==> src/rtl/mul_pkg.sv <==
// ----------------------------------------------------------------------------
// mul_pkg
//   Shared definitions for the sequential RV32M multiply unit:
//     - opcode constants (MUL / MULH / MULHSU / MULHU)
//     - 3-bit FSM state encoding
//     - iteration count and a two's-complement helper
//   No ports (package).
// ----------------------------------------------------------------------------
package mul_pkg;

   localparam logic [1:0] OP_MUL    = 2'b00;
   localparam logic [1:0] OP_MULH   = 2'b01;
   localparam logic [1:0] OP_MULHSU = 2'b10;
   localparam logic [1:0] OP_MULHU  = 2'b11;

   localparam logic [2:0] IDLE   = 3'd0;
   localparam logic [2:0] RUN    = 3'd1;
   localparam logic [2:0] NEG_LO = 3'd2;
   localparam logic [2:0] NEG_HI = 3'd3;
   localparam logic [2:0] DONE   = 3'd4;

   localparam int ITERS = 32;

   // Two's-complement negation; 0x80000000 maps to itself, which read as
   // unsigned is exactly its magnitude.
   function automatic logic [31:0] negate32(input logic [31:0] x);
      return ~x + 32'd1;
   endfunction

endpackage

==> src/rtl/seq_multiplier_adder.sv <==
// ----------------------------------------------------------------------------
// adder
//   32-bit ripple-carry adder shared by every arithmetic step of the
//   sequential multiplier.
//   Ports:
//     a, b  : 32-bit addends
//     cin   : carry in
//     sum   : 32-bit sum
//     cout  : carry out
// ----------------------------------------------------------------------------
module adder (
   input  logic [31:0] a,
   input  logic [31:0] b,
   input  logic        cin,
   output logic [31:0] sum,
   output logic        cout
);

   logic [32:0] carry;

   always_comb begin
      carry    = '0;
      sum      = '0;
      carry[0] = cin;
      for (int i = 0; i < 32; i++) begin
         sum[i]       = a[i] ^ b[i] ^ carry[i];
         carry[i + 1] = (a[i] & b[i]) | (a[i] & carry[i]) | (b[i] & carry[i]);
      end
   end

   assign cout = carry[32];

endmodule

==> src/rtl/seq_multiplier.sv <==
// ----------------------------------------------------------------------------
// seq_multiplier
//   Multi-cycle RV32M multiply unit (MUL, MULH, MULHSU, MULHU). Operands are
//   converted to magnitudes on accept, multiplied by 32 shift-add iterations
//   through a single shared adder, and the 64-bit product is negated in two
//   extra adder passes when exactly one effective operand was negative.
//
//   Optional feature (macro MUL_ZERO_BYPASS_EN): a zero operand skips the
//   iterations and goes straight to DONE with a zero product.
//
//   Ports:
//     clk        : rising-edge clock
//     rst        : asynchronous active-high reset
//     in_valid   : request valid
//     in_ready   : unit idle and able to accept
//     in_op      : 00 MUL, 01 MULH, 10 MULHSU, 11 MULHU
//     in_a       : rs1 operand
//     in_b       : rs2 operand
//     out_valid  : result valid (held until out_ready)
//     out_ready  : consumer accepts result
//     out_result : MUL -> product[31:0], others -> product[63:32]
// ----------------------------------------------------------------------------
module seq_multiplier
   import mul_pkg::*;
#(
   parameter int WIDTH = 32,
   parameter int CNT_W = 6
) (
   input  logic             clk,
   input  logic             rst,
   input  logic             in_valid,
   output logic             in_ready,
   input  logic [1:0]       in_op,
   input  logic [WIDTH-1:0] in_a,
   input  logic [WIDTH-1:0] in_b,
   output logic             out_valid,
   input  logic             out_ready,
   output logic [WIDTH-1:0] out_result
);

   logic [2:0]       state;
   logic [WIDTH-1:0] acc_hi;
   logic [WIDTH-1:0] acc_lo;
   logic [WIDTH-1:0] mcand;
   logic [CNT_W-1:0] cnt;
   logic             neg;
   logic             sel_hi;
   logic             carry;

   logic [WIDTH-1:0] add_a;
   logic [WIDTH-1:0] add_b;
   logic             add_cin;
   logic [WIDTH-1:0] add_sum;
   logic             add_cout;

   logic             accept;
   logic             sa;
   logic             sb;
   logic             neg_a;
   logic             neg_b;
   logic             bypass;

   assign in_ready = (state == IDLE);
   assign accept   = in_valid && in_ready;

   // MULH treats both operands as signed, MULHSU only rs1.
   assign sa    = (in_op == OP_MULH) || (in_op == OP_MULHSU);
   assign sb    = (in_op == OP_MULH);
   assign neg_a = sa & in_a[WIDTH-1];
   assign neg_b = sb & in_b[WIDTH-1];

`ifdef MUL_ZERO_BYPASS_EN
   assign bypass = (in_a == '0) || (in_b == '0);
`else
   assign bypass = 1'b0;
`endif

   // Single adder shared by iteration and by the two negation passes.
   always_comb begin
      add_a   = '0;
      add_b   = '0;
      add_cin = 1'b0;
      case (state)
         RUN: begin
            add_a = acc_hi;
            add_b = acc_lo[0] ? mcand : '0;
         end
         NEG_LO: begin
            add_a   = ~acc_lo;
            add_cin = 1'b1;
         end
         NEG_HI: begin
            add_a   = ~acc_hi;
            add_cin = carry;
         end
         default: ;
      endcase
   end

   adder u_adder (
      .a    (add_a),
      .b    (add_b),
      .cin  (add_cin),
      .sum  (add_sum),
      .cout (add_cout)
   );

   always_ff @(posedge clk or posedge rst) begin
      if (rst) begin
         state      <= IDLE;
         acc_hi     <= '0;
         acc_lo     <= '0;
         mcand      <= '0;
         cnt        <= '0;
         neg        <= 1'b0;
         sel_hi     <= 1'b0;
         carry      <= 1'b0;
         out_valid  <= 1'b0;
         out_result <= '0;
      end else begin
         case (state)
            IDLE: begin
               if (accept) begin
                  neg    <= neg_a ^ neg_b;
                  mcand  <= neg_a ? negate32(in_a) : in_a;
                  acc_lo <= bypass ? '0 : (neg_b ? negate32(in_b) : in_b);
                  acc_hi <= '0;
                  cnt    <= '0;
                  sel_hi <= (in_op != OP_MUL);
                  state  <= bypass ? DONE : RUN;
               end
            end
            RUN: begin
               // Shift the 65-bit {cout, sum, multiplier} window right by one.
               {acc_hi, acc_lo} <= {add_cout, add_sum, acc_lo[WIDTH-1:1]};
               cnt              <= cnt + 1'b1;
               if (cnt == CNT_W'(ITERS - 1)) begin
                  state <= neg ? NEG_LO : DONE;
               end
            end
            NEG_LO: begin
               acc_lo <= add_sum;
               carry  <= add_cout;
               state  <= NEG_HI;
            end
            NEG_HI: begin
               acc_hi <= add_sum;
               state  <= DONE;
            end
            DONE: begin
               // Result is latched once on entry and held while stalled.
               if (!out_valid) begin
                  out_valid  <= 1'b1;
                  out_result <= sel_hi ? acc_hi : acc_lo;
               end else if (out_ready) begin
                  out_valid <= 1'b0;
                  state     <= IDLE;
               end
            end
            default: state <= IDLE;
         endcase
      end
   end

endmodule

==> config.mk <==
export PLATFORM = ihp-sg13g2
export DESIGN_NAME = seq_multiplier
export DESIGN_NICKNAME = d
export VERILOG_FILES = /design/src/rtl/mul_pkg.sv /design/src/rtl/seq_multiplier_adder.sv /design/src/rtl/seq_multiplier.sv
export SDC_FILE = /design/constraint.sdc
export NUM_CORES = 1
export LEC_CHECK = 0
export ABC_AREA = 1
export ABC_CLOCK_PERIOD_IN_PS = 4550
export BUFFER_PORTS_ARGS = -buffer_cell sg13g2_buf_2
export CAP_MARGIN = 20
export CORE_MARGIN = 22
export CORE_UTILIZATION = 35
export CTS_CLUSTER_SIZE = 6
export DETAILED_ROUTE_END_ITERATION = 12
export SYNTH_ARGS = -nofsm -noshare
export SYNTH_HDL_FRONTEND = slang
export SYNTH_HIERARCHICAL = 1
export SYNTH_SLANG_ARGS = --single-unit
==> constraint.sdc <==
create_clock -name clk -period 4.55 [get_ports clk]
set_clock_uncertainty 0.05 [all_clocks]
set_input_delay 0.91 -clock clk [delete_from_list [all_inputs] [get_ports clk]]
set_output_delay 0.91 -clock clk [all_outputs]
set_load 0.01 [all_outputs]
==> impl_metrics.csv, run 1 <==
group,metric,value,unit
routing,via_per_inst,6.05,
final_layout,final-instance-count-excl-fill,1592,
worst_setup_path,reg2reg_depth,59,
synth,syn_avg_cell_area,13.2,sq um
synth,synthesis.area,0.0172,sq mm
grt,grt_pass1_wl,61.3,mm
timing,timing.fmax,202,MHz
worst_setup_path,crit_end,"acc_hi[31]$_DFFE_PP0P_",
timing,setup_viol_count_final,16,
timing,layout_worst_path_cycle_share,109,%
final_layout,seq_area,0.00691,sq mm
timing,rsz0062_at_grt,"yes",
hold_path,hold_path.class,"reg2reg",
final_layout,diodes,0,
worst_setup_path,cp_num_buf_inv,5,
synth,synth_comb_area_leader,"simple AND/OR/NAND/NOR gates",
worst_setup_path,r2r-end,"acc_hi[31]$_DFFE_PP0P_",
synth,synth_seq_cells,141,
synth,yosysUniqueCellTypes,25,
timing,relSlewSlack,79.7,%
status,run_status,"finished with violations",
synth,yosysSeqAreaShare,40.1,%
worst_setup_path,critPathKind,"reg2reg",
grt,grt_usage,7.45,%
timing,slew_violations,0,
floorplanning,ios,104,
synth,syn-num-nets,1371,
routing,wirelength,40.5,mm
status,violations,"fanout limit, setup timing",
worst_setup_path,critPathMaxStageDelay,0.18,ns
worst_setup_path,path_max_fanout,3,
timing,holdWs,0.241,ns
placed_design,dp.cells,1507,
power_and_ir_drop,power.leakage,1840,nW
synth,yosys-top-cells-area,"dfrbpq_1 40%, nand2_1 12%, o21ai_1 5.0%, nand3_1 4.9%, a22oi_1 4.3%",
grt,grt_start_max_net_pins,17,
grt,antenna_found_initial,0,
floorplanning,well_tap_count,0,
worst_setup_path,reg2reg_from,"state[0]$_DFFE_PP0P_",
routing,detail_route.wl_per_cell,25.4,um
worst_setup_path,critPathLaunch,"state[0]$_DFFE_PP0P_",
synth,synth_flop_cell,"dfrbpq_1",
final_layout,layout.nets,1651,
clocking,path_clk_slew,0.03,ns
synth,synth_xor_area_share,4.64,%
synth,synth_top_area_share,40.1,%
job,maxCapViolations,0,
synth,synth_common_cells,"291 x nand2_1, 141 x dfrbpq_1, 134 x inv_1",
final_layout,drive_gt1_share,13.5,%
worst_setup_path,required,4.74,ns
floorplanning,initial_core_util,35.5,%
final_layout,multi_input_area,0.00914,sq mm
placed_design,numPortBuffers,103,
clocking,clockRootBuffer,"buf_8",
clocking,cts.sinks,141,
routing,drtIter0Drc,430,
synth,synth_most_common_cell,"nand2_1",
floorplanning,coreArea,0.0485,sq mm
synth,yosys-mux-area-fraction,3.37,%
clocking,clk_path_buf_depth,3,
placed_design,dp_hpwl,32.6,mm
worst_setup_path,path_common_cell,"nand3_1",
placed_design,place_area,0.0189,sq mm
synth,ys_warn_count,4,
worst_setup_path,cp-start-kind,"flip-flop",
clocking,cts_tree,"built",
routing,num_vias,9638,
timing,drv_fanout,1,
timing,fin_crit,4.95,ns
worst_setup_path,worstPathArrival,5.14,ns
final_layout,fillers,3069,
worst_setup_path,worstSetupEndpointType,"flip-flop",
grt,grt_pass1_vias,9630,
clocking,insertion_delay,0.38,ns
worst_setup_path,cp_num_cells,59,
routing,postRouteAntennaNets,0,
floorplanning,num_rows,58,
power_and_ir_drop,peakVddDrop,0.00757,V
floorplanning,dieArea,0.0706,sq mm
timing,hold_viol,0,
floorplanning,fp.dieW,266,um
final_layout,design_area,0.0207,sq mm
hold_path,hp-start,"mcand[28]$_DFFE_PP0P_",
timing,tightest_slew,0.508,ns
synth,synth_area_leader_cell,"dfrbpq_1",
synth,synth_compound_area_share,15.5,%
timing,fin_tns_setup,-3.97,ns
synth,synth_cells,1301,
timing,setup_ws,-0.398,ns
worst_setup_path,r2r_slack,-0.40,ns
synth,yosys.area_share.simple,29.3,%
power_and_ir_drop,power-per-cell-area,317,mW/mm^2
worst_setup_path,critical-path-slowest-cell,"dfrbpq_2",
placed_design,place_congestion,0.523,
grt,grt-ovfl-total,0,
routing,drt_drc_violations_left,0,
final_layout,area_growth,20.3,%
floorplanning,dieHeight,266,um
routing,drt_pass1_iterations,4,
clocking,h-tree-depth,5,
worst_setup_path,critPathTopFamily,"simple AND/OR/NAND/NOR gates",
clocking,cts_made_buffers,49,
## layout make-up
class,instances,area share [%]
Clock buffer,49,7.27
Inverter,134,3.54
Sequential cell,141,33.4
Clock inverter,13,0.342
Timing Repair Buffer,294,11.3
Multi-Input combinational cell,961,44.2
## worst min-delay path by stage
| stage | to | depth (start not counted) |
|---|---|---|
| after global placement | mcand[28]$_DFFE_PP0P_ | 2 |
| final | mcand[28]$_DFFE_PP0P_ | 2 |
| after floorplan | mcand[0]$_DFFE_PP0P_ | 2 |
| after global routing | mcand[29]$_DFFE_PP0P_ | 2 |
| after CTS | mcand[30]$_DFFE_PP0P_ | 2 |
| after detailed placement | mcand[30]$_DFFE_PP0P_ | 2 |
## report_power, final
group          switching (mW)  internal [mW]  total, mW
combinational            1.45          0.925       2.38
clock                   0.472           1.05       1.52
sequential              0.209           2.45       2.66
total                    2.13           4.43       6.56
## through the flow
step / setup WS, ns / util (%) / power (mW)
after global placement: -0.0841 / 39.0 / 4.94
after CTS: -0.329 / 42.3 / 6.53
after detailed placement: -0.330 / 39.0 / 4.98
after floorplan: -0.0381 / - / 4.22
after global routing: -0.916 / 42.7 / 6.96
final: -0.398 / 42.7 / 6.56
## sequential cells by signal, summed over array words and instances, names as in the netlist
name,flops
neg,1
sel_hi,1
out_valid,1
state,3
acc_lo,32
mcand,32
out_result,32
cnt,6
acc_hi,32
carry,1
## cell usage in the layout (no fill, tap or decap), types with 32 or more instances in the layout
master    count
xnor2_1      46
a21oi_1      75
buf_1       182
dfrbpq_1    139
o21ai_1      94
buf_2       112
inv_1       145
mux2_1       32
nand2_1     286
nor2_1       75
nand2b_1     38
a22oi_1      68
buf_8        33
nand3_1      93
## logic make-up (layout without fill, tap and decap cells)
| family | Yosys count | after routing |
|---|---|---|
| buffers and inverters | 199 | 490 |
| and+or+nand+nor | 609 | 609 |
| xor gates and xnor gates | 55 | 55 |
| muxes | 32 | 32 |
| AOI/OAI and AO/OA | 265 | 265 |
| DFF | 141 | 141 |
## routing by layer
layer / part of all wire [%] / wire length (um) / track usage, %
Metal4: 3.3 / 1320 / 0.0746
Metal5: 0.17 / 70 / 0
Metal2: 47 / 19100 / 16.6
Metal3: 49 / 20000 / 13.4
## worst min-delay path, delay by kind of cell (launching register included)
kind,cells,cell delay (ns)
flops,1,0.17
simple gates,2,0.08
## what timing repair did
action / 4_1_cts / 5_1_grt
setup buffers: 3 / 21
resized for setup: 2 / 14
hold buffers: 0 / 0
cloned: 0 / 0
endpoints found under the hold margin: 0 / 0
setup endpoints to repair: 14 / 25
pin swaps: 8 / 22
Power figures use the tool's default switching activity.
==> run 2: changes to the inputs <==
Settings changed: BUFFER_PORTS_ARGS -buffer_cell sg13g2_buf_2 to -buffer_cell sg13g2_buf_4.
==> run 2 against run 1 <==
The flow still finishes with violations (fanout limit, setup timing). Utilization rose by 2.4 points. Register-to-register slack worse by 0.27 ns. Sequential power is essentially flat. First-iteration DRC count is 26% higher. Critical endpoint is now acc_lo[30]$_DFFE_PP0P_.
==> impl_metrics.csv, run 2 (same netlist as run 1, synthesis figures left out) <==
group,metric,value,unit
power_and_ir_drop,power-per-cell-area,307,mW/mm^2
worst_setup_path,worstSetupEndpointType,"flip-flop",
grt,grt_usage,8.09,%
clocking,clockRootBuffer,"buf_8",
final_layout,layout.nets,1730,
floorplanning,dieHeight,266,um
routing,dr_wl_metal3,20.8,mm
routing,drt_pass1_iterations,4,
grt,grt_pass1_vias,10100,
routing,detail_route.wl_per_cell,25.7,um
power_and_ir_drop,power.leakage,1800,nW
hold_path,hold_path.class,"reg2reg",
routing,postRouteAntennaNets,0,
floorplanning,ios,104,
placed_design,dp.cells,1517,
worst_setup_path,critical-path-slowest-cell,"dfrbpq_2",
timing,tightest_slew,0.502,ns
placed_design,numPortBuffers,103,
worst_setup_path,cp-start-kind,"flip-flop",
floorplanning,well_tap_count,0,
final_layout,seq_area,0.00691,sq mm
final_layout,final-instance-count-excl-fill,1671,
timing,drv_fanout,1,
routing,route.metal4.wl,1.88,mm
timing,hold_viol,0,
grt,grt_start_max_net_pins,17,
placed_design,dp_hpwl,32.9,mm
worst_setup_path,critPathKind,"reg2reg",
clocking,cts_hold_buf,0,
final_layout,area_growth,27.0,%
routing,wl_metal2,20.2,mm
clocking,path_clk_slew,0.03,ns
worst_setup_path,worstPathArrival,5.42,ns
routing,via_per_inst,6.02,
timing,relSlewSlack,80.0,%
clocking,cts_tree,"built",
worst_setup_path,reg2reg_depth,57,
timing,rsz0062_at_grt,"yes",
final_layout,drive_gt1_share,13.5,%
timing,layout_worst_path_cycle_share,115,%
timing,slew_violations,0,
final_layout,design_area,0.0219,sq mm
worst_setup_path,required,4.75,ns
routing,num_vias,10100,
power_and_ir_drop,peakVddDrop,0.00901,V
placed_design,place_area,0.0195,sq mm
final_layout,fillers,2957,
power_and_ir_drop,power,6.71,mW
routing,drt_drc_violations_left,0,
timing,setup_ws,-0.673,ns
routing,drtIter0Drc,543,
worst_setup_path,path_max_fanout,3,
status,violations,"fanout limit, setup timing",
floorplanning,initial_core_util,35.5,%
clocking,h-tree-depth,5,
status,run_status,"finished with violations",
clocking,cts.sinks,141,
placed_design,place_congestion,0.522,
final_layout,final_cell_mix,"283 x nand2_1, 252 x buf_1, 144 x inv_1",
timing,timing.fmax,191,MHz
floorplanning,fp.dieW,266,um
worst_setup_path,path_common_cell,"nand3_1",
final_layout,multi_input_area,0.00915,sq mm
routing,wirelength,43.0,mm
final_layout,diodes,0,
grt,antenna_found_initial,0,
clocking,insertion_delay,0.37,ns
floorplanning,dieArea,0.0706,sq mm
final_layout,final_util,45.0,%
final_layout,final_common_cell,"nand2_1",
floorplanning,num_rows,58,
floorplanning,coreArea,0.0485,sq mm
timing,fin_crit,5.22,ns
clocking,clk_path_buf_depth,3,
grt,grt_pass1_wl,65.9,mm
worst_setup_path,critPathMaxStageDelay,0.19,ns
timing,fin_tns_setup,-10.32,ns
grt,grt-ovfl-total,0,
hold_path,min_path_cells,2,
job,maxCapViolations,0,
timing,setup_viol_count_final,25,
clocking,cts_made_buffers,49,
==> run 2: cell count changes in the layout (fill, tap and decap cells not counted), sizes merged <==
| cell | change |
|---|---|
| buf | +79 |
==> run 2: repair_timing <==
action | 4_1_cts | 5_1_grt
pin swaps | 6 | 50
setup endpoints to repair | 15 | 35
setup buffers | 94 | 26
resized for setup | 7 | 21
==> run 2: cell type report <==
type	instances	share of cell area [%]
Clock buffer	49	6.88
Clock inverter	13	0.324
Inverter	134	3.36
Multi-Input combinational cell	961	41.9
Sequential cell	141	31.6
Timing Repair Buffer	373	16.0
==> run 2: per-layer routing <==
metal	GRT usage [%]	vias up	share of wire (%)
Metal1	-	5158	-
Metal2	18.4	4585	47
Metal3	14.2	300	48
Metal4	0.218	10	4.4
Metal5	0	-	0.12
==> run 2: final timing paths <==
| path | from | end | slack (ns) |
|---|---|---|---|
| max in group asynchronous | rst | acc_hi[8]$_DFFE_PP0P_ | 2.64 |
| hold reg to reg | mcand[30]$_DFFE_PP0P_ | mcand[30]$_DFFE_PP0P_ | 0.24 |
| setup reg to reg | state[0]$_DFFE_PP0P_ | acc_lo[30]$_DFFE_PP0P_ | -0.67 |
| hold / removal | mcand[30]$_DFFE_PP0P_ | mcand[30]$_DFFE_PP0P_ | 0.24 |
| setup / recovery | state[0]$_DFFE_PP0P_ | acc_lo[30]$_DFFE_PP0P_ | -0.67 |
| min in group asynchronous | rst | mcand[30]$_DFFE_PP0P_ | 0.78 |
==> run 2: metrics by stage <==
step	hold WS [ns]	worst slack, ns
after floorplan	0.216	-0.0381
after global placement	0.234	-0.0980
after detailed placement	0.234	-0.409
after CTS	0.244	-0.274
after global routing	0.264	-1.22
final	0.243	-0.673
==> run 2: report_power, final <==
part / total, mW / internal, mW / switching, mW
Combinational: 2.52 / 1.01 / 1.51
Clock: 1.52 / 1.05 / 0.471
Sequential: 2.67 / 2.45 / 0.216
==> run 2: worst max-delay path: cells and delay by family (launching register included) <==
| family | cells | cell delay (ns) |
|---|---|---|
| AND/OR/NAND/NOR | 49 | 4.17 |
| buffers and inverters | 5 | 0.35 |
| AO/OA/AOI/OAI | 2 | 0.25 |
| flip-flops | 1 | 0.19 |
| XOR/XNOR | 1 | 0.09 |
==> run 3: changes to the inputs <==
==> constraint.sdc (replaced) <==
create_clock -name clk -period 4.55 [get_ports clk]
set_clock_uncertainty 0.05 [all_clocks]
set_input_delay 0.2275 -clock clk [delete_from_list [all_inputs] [get_ports clk]]
set_output_delay 0.2275 -clock clk [all_outputs]
set_load 0.01 [all_outputs]
==> run 3 against run 2 <==
The flow still finishes with violations (fanout limit, setup timing). Setup slack gained 0.085 ns. Cell area is 1.2% lower. Critical path type unchanged. Highest routed layer unchanged. Via count fell by 1.6%. First-iteration DRC count grew 7.9%. Combinational power fell by 2%. Register-to-register slack better by 0.08 ns. Die area unchanged. Wire length is 3.1% lower. Critical endpoint is now acc_lo[31]$_DFFE_PP0P_. Non-clock buffer count down 36.
==> impl_metrics.csv, run 3 (same netlist as run 1, synthesis figures left out) <==
group,metric,value,unit
status,run_status,"finished with violations",
status,violations,"fanout limit, setup timing",
routing,wirelength,41.7,mm
worst_setup_path,path_max_fanout,3,
routing,detail_route.wl_per_cell,25.5,um
routing,drt_pass1_iterations,4,
grt,grt_pass1_vias,10100,
power_and_ir_drop,switching_share,32.5,%
final_layout,multi_input_area,0.00913,sq mm
final_layout,drive_gt1_share,13.0,%
grt,grt_usage,7.83,%
hold_path,hold_path.class,"in2reg",
floorplanning,num_rows,58,
clocking,clockRootBuffer,"buf_8",
worst_setup_path,critical-path-slowest-cell,"dfrbpq_2",
timing,relSlewSlack,81.0,%
clocking,insertion_delay,0.37,ns
job,maxCapViolations,0,
floorplanning,dieHeight,266,um
final_layout,final_common_cell,"nand2_1",
worst_setup_path,worstSetupEndpointType,"flip-flop",
final_layout,fillers,3006,
routing,wl_metal2,19.8,mm
grt,grt-ovfl-total,0,
timing,slew_violations,0,
power_and_ir_drop,power-per-cell-area,309,mW/mm^2
power_and_ir_drop,power_frac_seq,40.0,%
floorplanning,ios,104,
floorplanning,initial_core_util,35.5,%
placed_design,dp_hpwl,32.8,mm
timing,layout_worst_path_cycle_share,113,%
final_layout,layout.nets,1694,
floorplanning,dieArea,0.0706,sq mm
placed_design,place_area,0.0195,sq mm
worst_setup_path,critPathKind,"reg2reg",
clocking,cts_made_buffers,49,
power_and_ir_drop,combPwrFrac,37.2,%
power_and_ir_drop,p_int,4.50,mW
routing,dr.max_layer_used,"Metal5",
floorplanning,coreArea,0.0485,sq mm
routing,postRouteAntennaNets,0,
timing,drv_fanout,1,
clocking,path_clk_slew,0.03,ns
power_and_ir_drop,power,6.66,mW
clocking,h-tree-depth,5,
power_and_ir_drop,power.leakage,1810,nW
final_layout,final_util,44.5,%
routing,drtIter0Drc,586,
final_layout,final-instance-count-excl-fill,1635,
final_layout,final_cell_mix,"287 x nand2_1, 224 x buf_1, 144 x inv_1",
timing,rsz0062_at_grt,"yes",
power_and_ir_drop,power.switching,2.17,mW
power_and_ir_drop,peakVddDrop,0.00439,V
placed_design,place_congestion,0.523,
routing,route.metal4.wl,1.39,mm
floorplanning,fp.dieW,266,um
final_layout,design_area,0.0216,sq mm
worst_setup_path,worstPathArrival,5.34,ns
grt,grt_pass1_wl,64.3,mm
clocking,cts_tree,"built",
clocking,clk_path_buf_depth,3,
timing,fin_crit,5.14,ns
grt,antenna_found_initial,0,
timing,fin_tns_setup,-7.08,ns
clocking,cts.sinks,141,
timing,setup_ws,-0.588,ns
timing,timing.fmax,195,MHz
final_layout,seq_area,0.00691,sq mm
timing,setup_viol_count_final,21,
timing,hold_viol,0,
timing,tightest_slew,0.477,ns
worst_setup_path,cp-start-kind,"flip-flop",
routing,num_vias,9895,
routing,drt_drc_violations_left,0,
timing,holdWs,0.0293,ns
power_and_ir_drop,power_frac_clock,22.8,%
worst_setup_path,path_common_cell,"nand3_1",
placed_design,place_ws,-0.327,ns
routing,dr_wl_metal3,20.4,mm
placed_design,numPortBuffers,103,
placed_design,dp.cells,1514,
routing,via_per_inst,6.05,
final_layout,area_growth,25.4,%
worst_setup_path,critPathMaxStageDelay,0.19,ns
final_layout,diodes,0,
floorplanning,well_tap_count,0,
grt,grt_start_max_net_pins,17,
worst_setup_path,required,4.75,ns
run 3: critical path, delay by kind of cell, from the launching register on:
| kind | cells | cell delay [ns] |
|---|---|---|
| DFF | 1 | 0.19 |
| AOI/OAI and AO/OA | 2 | 0.22 |
| buffers and inverters | 5 | 0.33 |
| and+or+nand+nor | 52 | 4.19 |
run 3: area by class of cell:
type / instances / share of cell area (%)
Multi-Input combinational cell: 961 / 42.3
Sequential cell: 141 / 32.0
Clock buffer: 49 / 6.97
Clock inverter: 13 / 0.328
Timing Repair Buffer: 337 / 15.0
Inverter: 134 / 3.40
run 3: final timing paths:
check                           cells past startpoint             startpoint                         to  slack (ns)
worst min register to register                      2  mcand[28]$_DFFE_PP0P_      mcand[28]$_DFFE_PP0P_        0.24
worst max-delay path                               59   state[0]$_DFFE_PP0P_     acc_lo[31]$_DFFE_PP0P_       -0.59
worst max register to register                     59   state[0]$_DFFE_PP0P_     acc_lo[31]$_DFFE_PP0P_       -0.59
worst min-delay path                                3                in_a[0]       mcand[0]$_DFFE_PP0P_        0.03
min in group asynchronous                           2                    rst      mcand[28]$_DFFE_PP0P_        0.17
max in group asynchronous                           6                    rst  out_result[9]$_DFFE_PP0P_        3.17
run 3: timing repair:
action | in CTS | in global routing
setup buffers | 54 | 21
hold buffers | 2 | 1
resized for setup | 4 | 13
pin swaps | 3 | 30
endpoints found under the setup margin | 11 | 28
endpoints found under the hold margin | 2 | 1
run 3: power groups by stage:
stage               clock network (mW)  logic, mW  registers [mW]
floorplan                            0       1.58            2.64
global placement                     0       2.36            2.67
detailed placement                   0       2.39            2.68
CTS                               1.53       2.43            2.67
global route                      1.60       2.75            2.71
finish                            1.52       2.48            2.67
run 3: per-layer routing:
layer | GRT usage, % | up-vias
Metal5 | 0.0296 | -
Metal2 | 17.6 | 4530
Metal1 | - | 5107
Metal3 | 13.9 | 256
Metal4 | 0.149 | 2
